===== src/rtl/fifo_wr_arbiter_if.sv =====
// Shared FIFO write-port bundle: NUM_REQ valid/ready requesters on one side, one FIFO push port on the other.
// The master modport drives requests and FIFO status; the slave modport is the arbiter's view.
interface fifo_wr_arbiter_if #(
   parameter int NUM_REQ = 4,
   parameter int DWIDTH  = 32
);
   localparam int IDW = (NUM_REQ > 2) ? $clog2(NUM_REQ) : 1;

   logic [NUM_REQ-1:0]        i_req_valid;
   logic [NUM_REQ-1:0]        o_req_ready;
   logic [NUM_REQ*DWIDTH-1:0] i_req_data;
   logic [NUM_REQ-1:0]        i_req_last;
   logic                      o_push;
   logic [DWIDTH-1:0]         o_wdata;
   logic                      i_full;
   logic [IDW-1:0]            o_grant_id;
   logic                      o_busy;

   modport master (
      output i_req_valid, i_req_data, i_req_last, i_full,
      input  o_req_ready, o_push, o_wdata, o_grant_id, o_busy
   );

   modport slave (
      input  i_req_valid, i_req_data, i_req_last, i_full,
      output o_req_ready, o_push, o_wdata, o_grant_id, o_busy
   );
endinterface


===== src/rtl/fifo_wr_arbiter.sv =====
// Round-robin arbiter sharing one FIFO write port; zero-cycle valid/ready handshake, no push while full.
// Define FIFO_WR_ARBITER_LOCK_EN to hold a grant for a whole burst (up to MAX_BURST beats).
module fifo_wr_arbiter #(
   parameter int NUM_REQ   = 4,
   parameter int DWIDTH    = 32,
   parameter int MAX_BURST = 4
) (
   input  logic             i_clk,
   input  logic             i_rst_n,
   fifo_wr_arbiter_if.slave bus
);
   localparam int IDW = (NUM_REQ > 2) ? $clog2(NUM_REQ) : 1;

   logic [IDW-1:0]     rr_ptr_q, rr_ptr_d;
   logic [IDW-1:0]     rr_grant;
   logic [IDW-1:0]     cand;
   logic               rr_found;
   logic [IDW-1:0]     grant;
   logic               xfer;
   logic [NUM_REQ-1:0] ready;

   function automatic logic [IDW-1:0] next_id(input logic [IDW-1:0] id);
      return (int'(id) == NUM_REQ - 1) ? '0 : id + 1'b1;
   endfunction

   // First valid requester at or after rr_ptr, wrapping; falls back to rr_ptr itself.
   always_comb begin
      rr_grant = rr_ptr_q;
      rr_found = 1'b0;
      cand     = '0;
      for (int k = 0; k < NUM_REQ; k++) begin
         cand = IDW'((int'(rr_ptr_q) + k) % NUM_REQ);
         if (!rr_found && bus.i_req_valid[cand]) begin
            rr_grant = cand;
            rr_found = 1'b1;
         end
      end
   end

   // Reset gates the handshake so nothing is pushed while the arbiter is held in reset.
   assign xfer = bus.i_req_valid[grant] & ~bus.i_full & i_rst_n;

   always_comb begin
      ready        = '0;
      ready[grant] = xfer;
   end

   assign bus.o_req_ready = ready;
   assign bus.o_push      = xfer;
   assign bus.o_wdata     = bus.i_req_data[int'(grant)*DWIDTH +: DWIDTH];
   assign bus.o_grant_id  = grant;

`ifdef FIFO_WR_ARBITER_LOCK_EN
   localparam int BCW = $clog2(MAX_BURST + 1);

   typedef enum logic {IDLE, LOCKED} state_t;

   state_t         state_q, state_d;
   logic [IDW-1:0] lock_id_q, lock_id_d;
   logic [BCW-1:0] beat_cnt_q, beat_cnt_d;

   assign grant      = (state_q == LOCKED) ? lock_id_q : rr_grant;
   assign bus.o_busy = (state_q == LOCKED);

   always_comb begin
      state_d    = state_q;
      rr_ptr_d   = rr_ptr_q;
      lock_id_d  = lock_id_q;
      beat_cnt_d = beat_cnt_q;
      if (xfer) begin
         if (state_q == IDLE) begin
            if (bus.i_req_last[grant] || MAX_BURST == 1) begin
               rr_ptr_d = next_id(grant);
            end else begin
               state_d    = LOCKED;
               lock_id_d  = grant;
               beat_cnt_d = BCW'(1);
            end
         end else if (bus.i_req_last[grant] || int'(beat_cnt_q) + 1 == MAX_BURST) begin
            state_d    = IDLE;
            rr_ptr_d   = next_id(lock_id_q);
            beat_cnt_d = '0;
         end else begin
            beat_cnt_d = beat_cnt_q + 1'b1;
         end
      end
   end

   always_ff @(posedge i_clk or negedge i_rst_n) begin
      if (!i_rst_n) begin
         state_q    <= IDLE;
         rr_ptr_q   <= '0;
         lock_id_q  <= '0;
         beat_cnt_q <= '0;
      end else begin
         state_q    <= state_d;
         rr_ptr_q   <= rr_ptr_d;
         lock_id_q  <= lock_id_d;
         beat_cnt_q <= beat_cnt_d;
      end
   end
`else
   // Without locking, last and MAX_BURST have no effect: every beat rotates the pointer.
   logic unused_cfg;
   assign unused_cfg = ^{bus.i_req_last, (MAX_BURST > 0)};

   assign grant      = rr_grant;
   assign bus.o_busy = 1'b0;

   always_comb begin
      rr_ptr_d = rr_ptr_q;
      if (xfer) begin
         rr_ptr_d = next_id(grant);
      end
   end

   always_ff @(posedge i_clk or negedge i_rst_n) begin
      if (!i_rst_n) begin
         rr_ptr_q <= '0;
      end else begin
         rr_ptr_q <= rr_ptr_d;
      end
   end
`endif
endmodule


===== src/flat_wrapper.sv =====
// flat-port wrapper written by rule: the top's interface ports become plain ports
module fifo_wr_arbiter_flat 
#(
   parameter int NUM_REQ   = 4,
   parameter int DWIDTH    = 32,
   parameter int MAX_BURST = 4
)
  (i_clk, i_rst_n, bus_i_req_valid, bus_i_req_data, bus_i_req_last, bus_i_full, bus_o_req_ready, bus_o_push, bus_o_wdata, bus_o_grant_id, bus_o_busy);
  fifo_wr_arbiter_if #(.NUM_REQ(NUM_REQ), .DWIDTH(DWIDTH)) bus_i ();
  input  logic i_clk;
  input  logic i_rst_n;
  input wire logic [$bits(bus_i.i_req_valid)-1:0] bus_i_req_valid;
  input wire logic [$bits(bus_i.i_req_data)-1:0] bus_i_req_data;
  input wire logic [$bits(bus_i.i_req_last)-1:0] bus_i_req_last;
  input wire logic [$bits(bus_i.i_full)-1:0] bus_i_full;
  output wire logic [$bits(bus_i.o_req_ready)-1:0] bus_o_req_ready;
  output wire logic [$bits(bus_i.o_push)-1:0] bus_o_push;
  output wire logic [$bits(bus_i.o_wdata)-1:0] bus_o_wdata;
  output wire logic [$bits(bus_i.o_grant_id)-1:0] bus_o_grant_id;
  output wire logic [$bits(bus_i.o_busy)-1:0] bus_o_busy;
  assign bus_i.i_req_valid = bus_i_req_valid;
  assign bus_i.i_req_data = bus_i_req_data;
  assign bus_i.i_req_last = bus_i_req_last;
  assign bus_i.i_full = bus_i_full;
  assign bus_o_req_ready = bus_i.o_req_ready;
  assign bus_o_push = bus_i.o_push;
  assign bus_o_wdata = bus_i.o_wdata;
  assign bus_o_grant_id = bus_i.o_grant_id;
  assign bus_o_busy = bus_i.o_busy;
  fifo_wr_arbiter #(.NUM_REQ(NUM_REQ), .DWIDTH(DWIDTH), .MAX_BURST(MAX_BURST)) u_core (.i_clk(i_clk), .i_rst_n(i_rst_n), .bus(bus_i));
endmodule

===== config.mk =====
export PLATFORM = ihp-sg13g2
export DESIGN_NAME = fifo_wr_arbiter_flat
export DESIGN_NICKNAME = d
export VERILOG_FILES = /design/src/rtl/fifo_wr_arbiter_if.sv /design/src/rtl/fifo_wr_arbiter.sv /design/src/flat_wrapper.sv
export SDC_FILE = /design/constraint.sdc
export NUM_CORES = 1
export LEC_CHECK = 0
export ABC_AREA = 1
export BUFFER_PORTS_ARGS = -buffer_cell sg13g2_buf_4
export CAP_MARGIN = 5
export CORE_ASPECT_RATIO = 0.9
export CORE_MARGIN = 17
export CORE_UTILIZATION = 34
export CTS_CLUSTER_SIZE = 6
export DETAILED_ROUTE_END_ITERATION = 6
export PLACE_DENSITY = 0.83
export SYNTH_ARGS = -nofsm -noshare
export SYNTH_HDL_FRONTEND = slang
export SYNTH_SLANG_ARGS = --single-unit
export TNS_END_PERCENT = 20

===== constraint.sdc =====
create_clock -name i_clk -period 1.8 [get_ports i_clk]
set_clock_uncertainty 0.15 [all_clocks]
set_input_delay 0.18 -clock i_clk [delete_from_list [all_inputs] [get_ports i_clk]]
set_output_delay 0.18 -clock i_clk [all_outputs]
set_load 0.01 [all_outputs]

==> flow_metrics.env, run 1 <==
export IMPL_status="finished with violations"
export IMPL_violations="setup timing"
export IMPL_worst_r2r_setup_slack_ns=-0.39
export IMPL_grt_max_degree=9
export IMPL_layout_drive_gt1_share_pct=60.4
export IMPL_vias=2707
export IMPL_ios=179
export IMPL_overflow=0
export IMPL_netlist_instances=191
export IMPL_cpPeakStageDelay_ns=0.19
export IMPL_top_regs="u_core.rr_ptr_q: 2 flops"
export IMPL_htree_levels=1
export IMPL_hold_viol=0
export IMPL_routed_via_density=6.65
export IMPL_cts_tree="done"
export IMPL_avgSynthCellArea_um2=10.5
export IMPL_worst_path_max_fanout=8
export IMPL_maxSlewHeadroom_pct=92.5
export IMPL_critical_path_arrival_ns=1.87
export IMPL_gp_congestion=0.598
export IMPL_first_pass_iters=5
export IMPL_drv_fanout=0
export IMPL_worst_path_buf_inv=4
export IMPL_cap_violations=0
export IMPL_cpMaxStageDelayCell="dfrbpq_2"
export IMPL_ys_types=23
export IMPL_clock_root_buffer="buf_4"
export IMPL_worstReg2RegStart="u_core.rr_ptr_q[0]"
export IMPL_synth_seq_cells=2
export IMPL_grt_pass1_wl_um=17500
export IMPL_largest_register="u_core.rr_ptr_q"
export IMPL_rr_worst_depth=22
export IMPL_setup_viol=40
export IMPL_seq_area_um2=102
export IMPL_ys_area_mm2=0.00200
export IMPL_grtUsageTotal_pct=13.4
export IMPL_multiInputGateArea_mm2=0.00163
export IMPL_synth_net_count=330
export IMPL_synth_area_leader_cell="a22oi_1"
export IMPL_clk_latency_ns=0.15
export IMPL_fin_nets=548
export IMPL_path_cells="buf_8, inv_8, nand2_2, nand3_1, buf_1, nand2_1, nand2_1, nand2_1, nand2_2, nand2_2, nand2_1, nand2_2, nand2_2, nor2b_2, nor2_2, nand2_2, nand2_2, nor2b_2, buf_4"
export IMPL_tap_cells=0
export IMPL_cp_common_cell="nand2_2"
export IMPL_dieWidth_um=115
export IMPL_rsz0062_at_grt="true"
export IMPL_required_ns=1.47
export IMPL_wire_per_inst_um=37.9
export IMPL_synth_top_flop_cell="dfrbpq_1"
export IMPL_fmaxAchievable_mhz=454
export IMPL_r2r_end="u_core.rr_ptr_q[0]"
export IMPL_synth_top_cells_by_count="64 x a22oi_1, 56 x nand2_1, 16 x nand2_2"
export IMPL_dieArea_mm2=0.0123
export IMPL_numCtsBuffers=3
export IMPL_antenna_cells=0
export IMPL_initial_core_util_pct=36.7
export IMPL_worst_pin_slew_ns=0.189
export IMPL_clock_sinks=2
export IMPL_wl_um=15400
export IMPL_syn_cell_area_mm2=0.00200
export IMPL_dpl_cell_area_mm2=0.00465
export IMPL_start_kind="flop"
export IMPL_hpwl_um=9640
export IMPL_synth_yosys_seq_area_share_pct=4.91
export IMPL_clk_pin_slew_ns=0.02
export IMPL_synth_most_common_cell="a22oi_1"
export IMPL_portBuffers=173
export IMPL_die_height_um=107
export IMPL_antenna_found_initial=0
export IMPL_synth_area_leaders="a22oi_1 35%, nand2_1 20%, nand2_2 8.7%, dfrbpq_1 4.9%, buf_8 4.7%"
export IMPL_area_growth_synth_to_final_pct=158
export IMPL_cts_buffer_depth=2
export IMPL_grt_pass1_vias=2290
export IMPL_period_needed_ns=2.20
export IMPL_design_core_area_mm2=0.00545
export IMPL_period_share_pct=122
export IMPL_drc_errors=0
export IMPL_slew_viol_final=0
export IMPL_design_area_mm2=0.00515
export IMPL_rows=18
export IMPL_fillers=116
export IMPL_crit_family="simple AND/OR/NAND/NOR gates"
export IMPL_critical_path_class="flop to output port"
export IMPL_cp_depth=19
export IMPL_yosysTopAreaCellShare_pct=34.8
export IMPL_yosysWarnings=1
export IMPL_ant_nets=0
export IMPL_worst_slack_ns=-0.403
export IMPL_largest_reg_flops=2
export IMPL_end_kind="output port"
export IMPL_hold_class="primary input to asynchronous set/reset pin"
export IMPL_drtIter0Drc=369
## layout by cell type (no fill, tap or decap)
master / synthesis / routed
buf_4: 5 / 178
a22oi_1: 64 / 64
nand2_1: 56 / 48
buf_1: 1 / 31
nand2_2: 16 / 24
buf_8: 4 / 17
nand3_1: 10 / 10
nor2_2: 4 / 8
nor2b_2: 2 / 4
inv_4: 1 / 3
buf_2: 4 / 3
inv_8: 1 / 2
xnor2_1: 2 / 2
inv_1: 2 / 2
buf_16: 1 / 2
dfrbpq_2: 0 / 2
inv_2: 4 / 1
xor2_1: 1 / 1
a21oi_2: 0 / 1
nor3_2: 1 / 1
nor2b_1: 3 / 1
nor2_1: 5 / 1
tielo: 1 / 1
## kinds of logic after synthesis
family	share of synthesized area [%]
and+or+nand+nor	41.1
AOI/OAI and AO/OA	35.2
buffers and inverters	16.3
xor gates and xnor gates	2.18
DFF	4.91
other	0.363
## area by class of cell
cell class / instances / area share, %
tie cells: 1 / 0.141
inverters: 8 / 1.69
multi-input cells: 165 / 31.6
repair buffers: 228 / 63.8
flip-flops and latches: 2 / 1.97
clock buffers: 3 / 0.846
## stage by stage
step / util [%] / setup WS [ns] / TNS [ns] / std cells / hold WS, ns
final: 94.4 / -0.403 / -12.88 / 407 / 0.0564
after floorplan: - / 0.116 / 0 / 191 / 0.127
after CTS: 91.9 / -0.145 / -4.13 / 403 / 0.0557
after global routing: 94.4 / -0.507 / -17.50 / 407 / 0.0526
after global placement: 85.3 / -0.00510 / -0.0176 / 388 / 0.143
after detailed placement: 85.3 / -0.0618 / -0.712 / 388 / 0.161
## worst max path at each step
| stage | endpoint | slack (ns) | startpoint |
|---|---|---|---|
| 2_1_floorplan | bus_o_req_ready[1] | 0.12 | u_core.rr_ptr_q[0] |
| 3_3_place_gp | bus_o_wdata[15] | -0.005 | u_core.rr_ptr_q[0] |
| 3_5_place_dp | bus_o_wdata[14] | -0.06 | u_core.rr_ptr_q[0] |
| 4_1_cts | bus_o_req_ready[1] | -0.14 | u_core.rr_ptr_q[0] |
| 5_1_grt | u_core.rr_ptr_q[0] | -0.51 | u_core.rr_ptr_q[0] |
| 6_report | bus_o_req_ready[1] | -0.40 | u_core.rr_ptr_q[0] |
## per-layer routing
metal   share of wire (%)  vias up  global-route usage (%)  routed length [µm]
Metal4                 14        6                   0.826                2140
Metal2                 47     1288                    36.5                7300
Metal3                 39      282                    18.6                5970
Metal5               0.11        -                       0                  17
Metal1                  -     1131                       -                   -
## repair_timing
action | CTS | global route
hold buffers | 0 | 0
endpoints found under the setup margin | 37 | 40
setup buffers | 12 | 4
gates resized for setup | 31 | 17
pin swaps | 12 | 10
## worst register-to-register path: stages, from the launching register on
cell and delay (ns):
dfrbpq_2 0.19, buf_8 0.10, inv_8 0.04, nand2_2 0.04, nand3_1 0.14, buf_1 0.12
nand2_1 0.04, nand2_1 0.06, nand2_1 0.07, nand2_2 0.08, nand2_2 0.05, nand2_1 0.07
nand2_2 0.08, nand2_2 0.11, nor2b_2 0.09, nor2_2 0.05, nand2_2 0.06, nand2_2 0.13
buf_1 0.13, buf_1 0.08, buf_1 0.07, nand2_1 0.05, nand2_1 0.08
Power of run 1 is left out: the tool's default activity adds up to more than one toggle a clock period on the data nets, which glitch-free logic cannot reach.
==> run 2: changes to the inputs <==
--- a/config.mk
+++ b/config.mk
@@ -13,7 +13,7 @@
 export CORE_UTILIZATION = 34
 export CTS_CLUSTER_SIZE = 6
 export DETAILED_ROUTE_END_ITERATION = 6
-export PLACE_DENSITY = 0.83
+export PLACE_DENSITY = 0.85
 export SYNTH_ARGS = -nofsm -noshare
 export SYNTH_HDL_FRONTEND = slang
 export SYNTH_SLANG_ARGS = --single-unit
==> run 2 against run 1 <==
Effect of this change:
- the flow still finishes with violations (setup timing)
- non-clock buffer count is 5 lower
- core utilization shrank 0.86 points
- fmax decreased by 2.3%
- critical path type unchanged
- critical endpoint is now bus_o_wdata[17]
==> flow_metrics.env, run 2 (synthesis gave the netlist of run 1 again) <==
export IMPL_routed_via_density=6.88
export IMPL_hold_viol=0
export IMPL_fin_nets=543
export IMPL_layout_drive_gt1_share_pct=59.7
export IMPL_gp_congestion=0.589
export IMPL_cts_buffer_depth=2
export IMPL_violations="setup timing"
export IMPL_rsz0062_at_grt="true"
export IMPL_numCtsBuffers=3
export IMPL_hpwl_um=9810
export IMPL_clk_latency_ns=0.15
export IMPL_worst_r2r_setup_slack_ns=-0.34
export IMPL_area_growth_synth_to_final_pct=155
export IMPL_portBuffers=173
export IMPL_antenna_found_initial=0
export IMPL_wl_metal3_um=6030
export IMPL_initial_core_util_pct=36.7
export IMPL_grt_pass1_wl_um=18500
export IMPL_worstReg2RegStart="u_core.rr_ptr_q[0]"
export IMPL_design_core_area_mm2=0.00545
export IMPL_antenna_cells=0
export IMPL_r2r_end="u_core.rr_ptr_q[0]"
export IMPL_setup_viol=40
export IMPL_holdBufCountCts=0
export IMPL_start_kind="flop"
export IMPL_dieArea_mm2=0.0123
export IMPL_required_ns=1.47
export IMPL_tap_cells=0
export IMPL_hold_class="primary input to asynchronous set/reset pin"
export IMPL_overflow=0
export IMPL_rr_worst_depth=18
export IMPL_most_common_layout_cells="177 x buf_4, 64 x a22oi_1, 47 x nand2_1"
export IMPL_rows=18
export IMPL_drc_errors=0
export IMPL_period_needed_ns=2.25
export IMPL_clk_pin_slew_ns=0.03
export IMPL_wl_metal2_um=7090
export IMPL_fmaxAchievable_mhz=444
export IMPL_wl_metal4_um=2460
export IMPL_wire_per_inst_um=38.8
export IMPL_ios=179
export IMPL_critical_path_class="flop to output port"
export IMPL_end_kind="output port"
export IMPL_vias=2765
export IMPL_worst_path_max_fanout=8
export IMPL_grt_pass1_vias=2345
export IMPL_die_height_um=107
export IMPL_drv_fanout=0
export IMPL_critical_path_arrival_ns=1.92
export IMPL_cts_tree="done"
export IMPL_grt_max_degree=9
export IMPL_dieWidth_um=115
export IMPL_worst_slack_ns=-0.454
export IMPL_largest_register="u_core.rr_ptr_q"
export IMPL_grtUsageTotal_pct=14.2
export IMPL_cap_violations=0
export IMPL_dp_slack_ns=-0.0654
export IMPL_ant_nets=0
export IMPL_clock_root_buffer="buf_4"
export IMPL_period_share_pct=125
export IMPL_drtIter0Drc=378
export IMPL_maxSlewHeadroom_pct=90.8
export IMPL_setup_tns_ns=-15.59
export IMPL_worst_pin_slew_ns=0.232
export IMPL_top_regs="u_core.rr_ptr_q: 2 flops"
export IMPL_clock_sinks=2
export IMPL_final_common_cell="buf_4"
export IMPL_slew_viol_final=0
export IMPL_htree_levels=1
export IMPL_largest_reg_flops=2
export IMPL_wl_um=15600
export IMPL_first_pass_iters=5
export IMPL_status="finished with violations"
[run 2: routing by layer]
layer	track usage (%)	share of wire, %	up-vias
Metal4	1.73	16	10
Metal1	-	-	1123
Metal2	36.9	45	1258
Metal5	0	0.20	-
Metal3	20.4	39	374
[run 2: through the flow]
step | instances | cell area [µm²] | hold slack (ns) | util [%]
4_1_cts | 396 | 5020 | 0.0571 | 91.9
3_3_place_gp | 386 | 4690 | 0.209 | 86.0
5_1_grt | 402 | 5100 | 0.0650 | 93.5
2_1_floorplan | 191 | 2000 | 0.127 | -
3_5_place_dp | 386 | 4690 | 0.209 | 86.0
6_report | 402 | 5100 | 0.0670 | 93.5
[run 2: how the worst max path moves through the flow]
| stage | from | end | slack (ns) |
|---|---|---|---|
| global route | u_core.rr_ptr_q[0] | bus_o_req_ready[3] | -0.57 |
| global placement | u_core.rr_ptr_q[0] | bus_o_wdata[11] | 0.01 |
| finish | u_core.rr_ptr_q[0] | bus_o_wdata[17] | -0.45 |
| detailed placement | u_core.rr_ptr_q[1] | bus_o_wdata[10] | -0.07 |
| floorplan | u_core.rr_ptr_q[0] | bus_o_req_ready[1] | 0.12 |
| CTS | u_core.rr_ptr_q[0] | bus_o_req_ready[1] | -0.16 |
[run 2: critical path: stages (launching register included)]
cell      delay (ns)
dfrbpq_2        0.20
buf_8           0.10
inv_8           0.03
nand2_2         0.04
nand3_1         0.10
a21oi_1         0.14
nand2_1         0.12
nand2_1         0.09
xnor2_1         0.22
inv_4           0.09
nor2_2          0.12
buf_8           0.14
buf_16          0.08
a22oi_1         0.10
nand2_1         0.08
buf_4           0.11
[run 2: area by class of cell]
| type | instances | area [µm²] |
|---|---|---|
| sequential | 2 | 102 |
| multi-input combinational | 165 | 1610 |
| clock buffer | 3 | 43.5 |
| timing repair buffer | 223 | 3260 |
| tie | 1 | 7.26 |
| inverter | 8 | 79.8 |
| fill | 128 | 352 |
[run 2: repair_timing]
item / CTS / global route
pin swaps: 36 / 6
resized for setup: 33 / 7
setup endpoints to repair: 37 / 40
setup buffers: 8 / 7
cloned: 0 / 0
Power of run 2 is left out for the same reason.
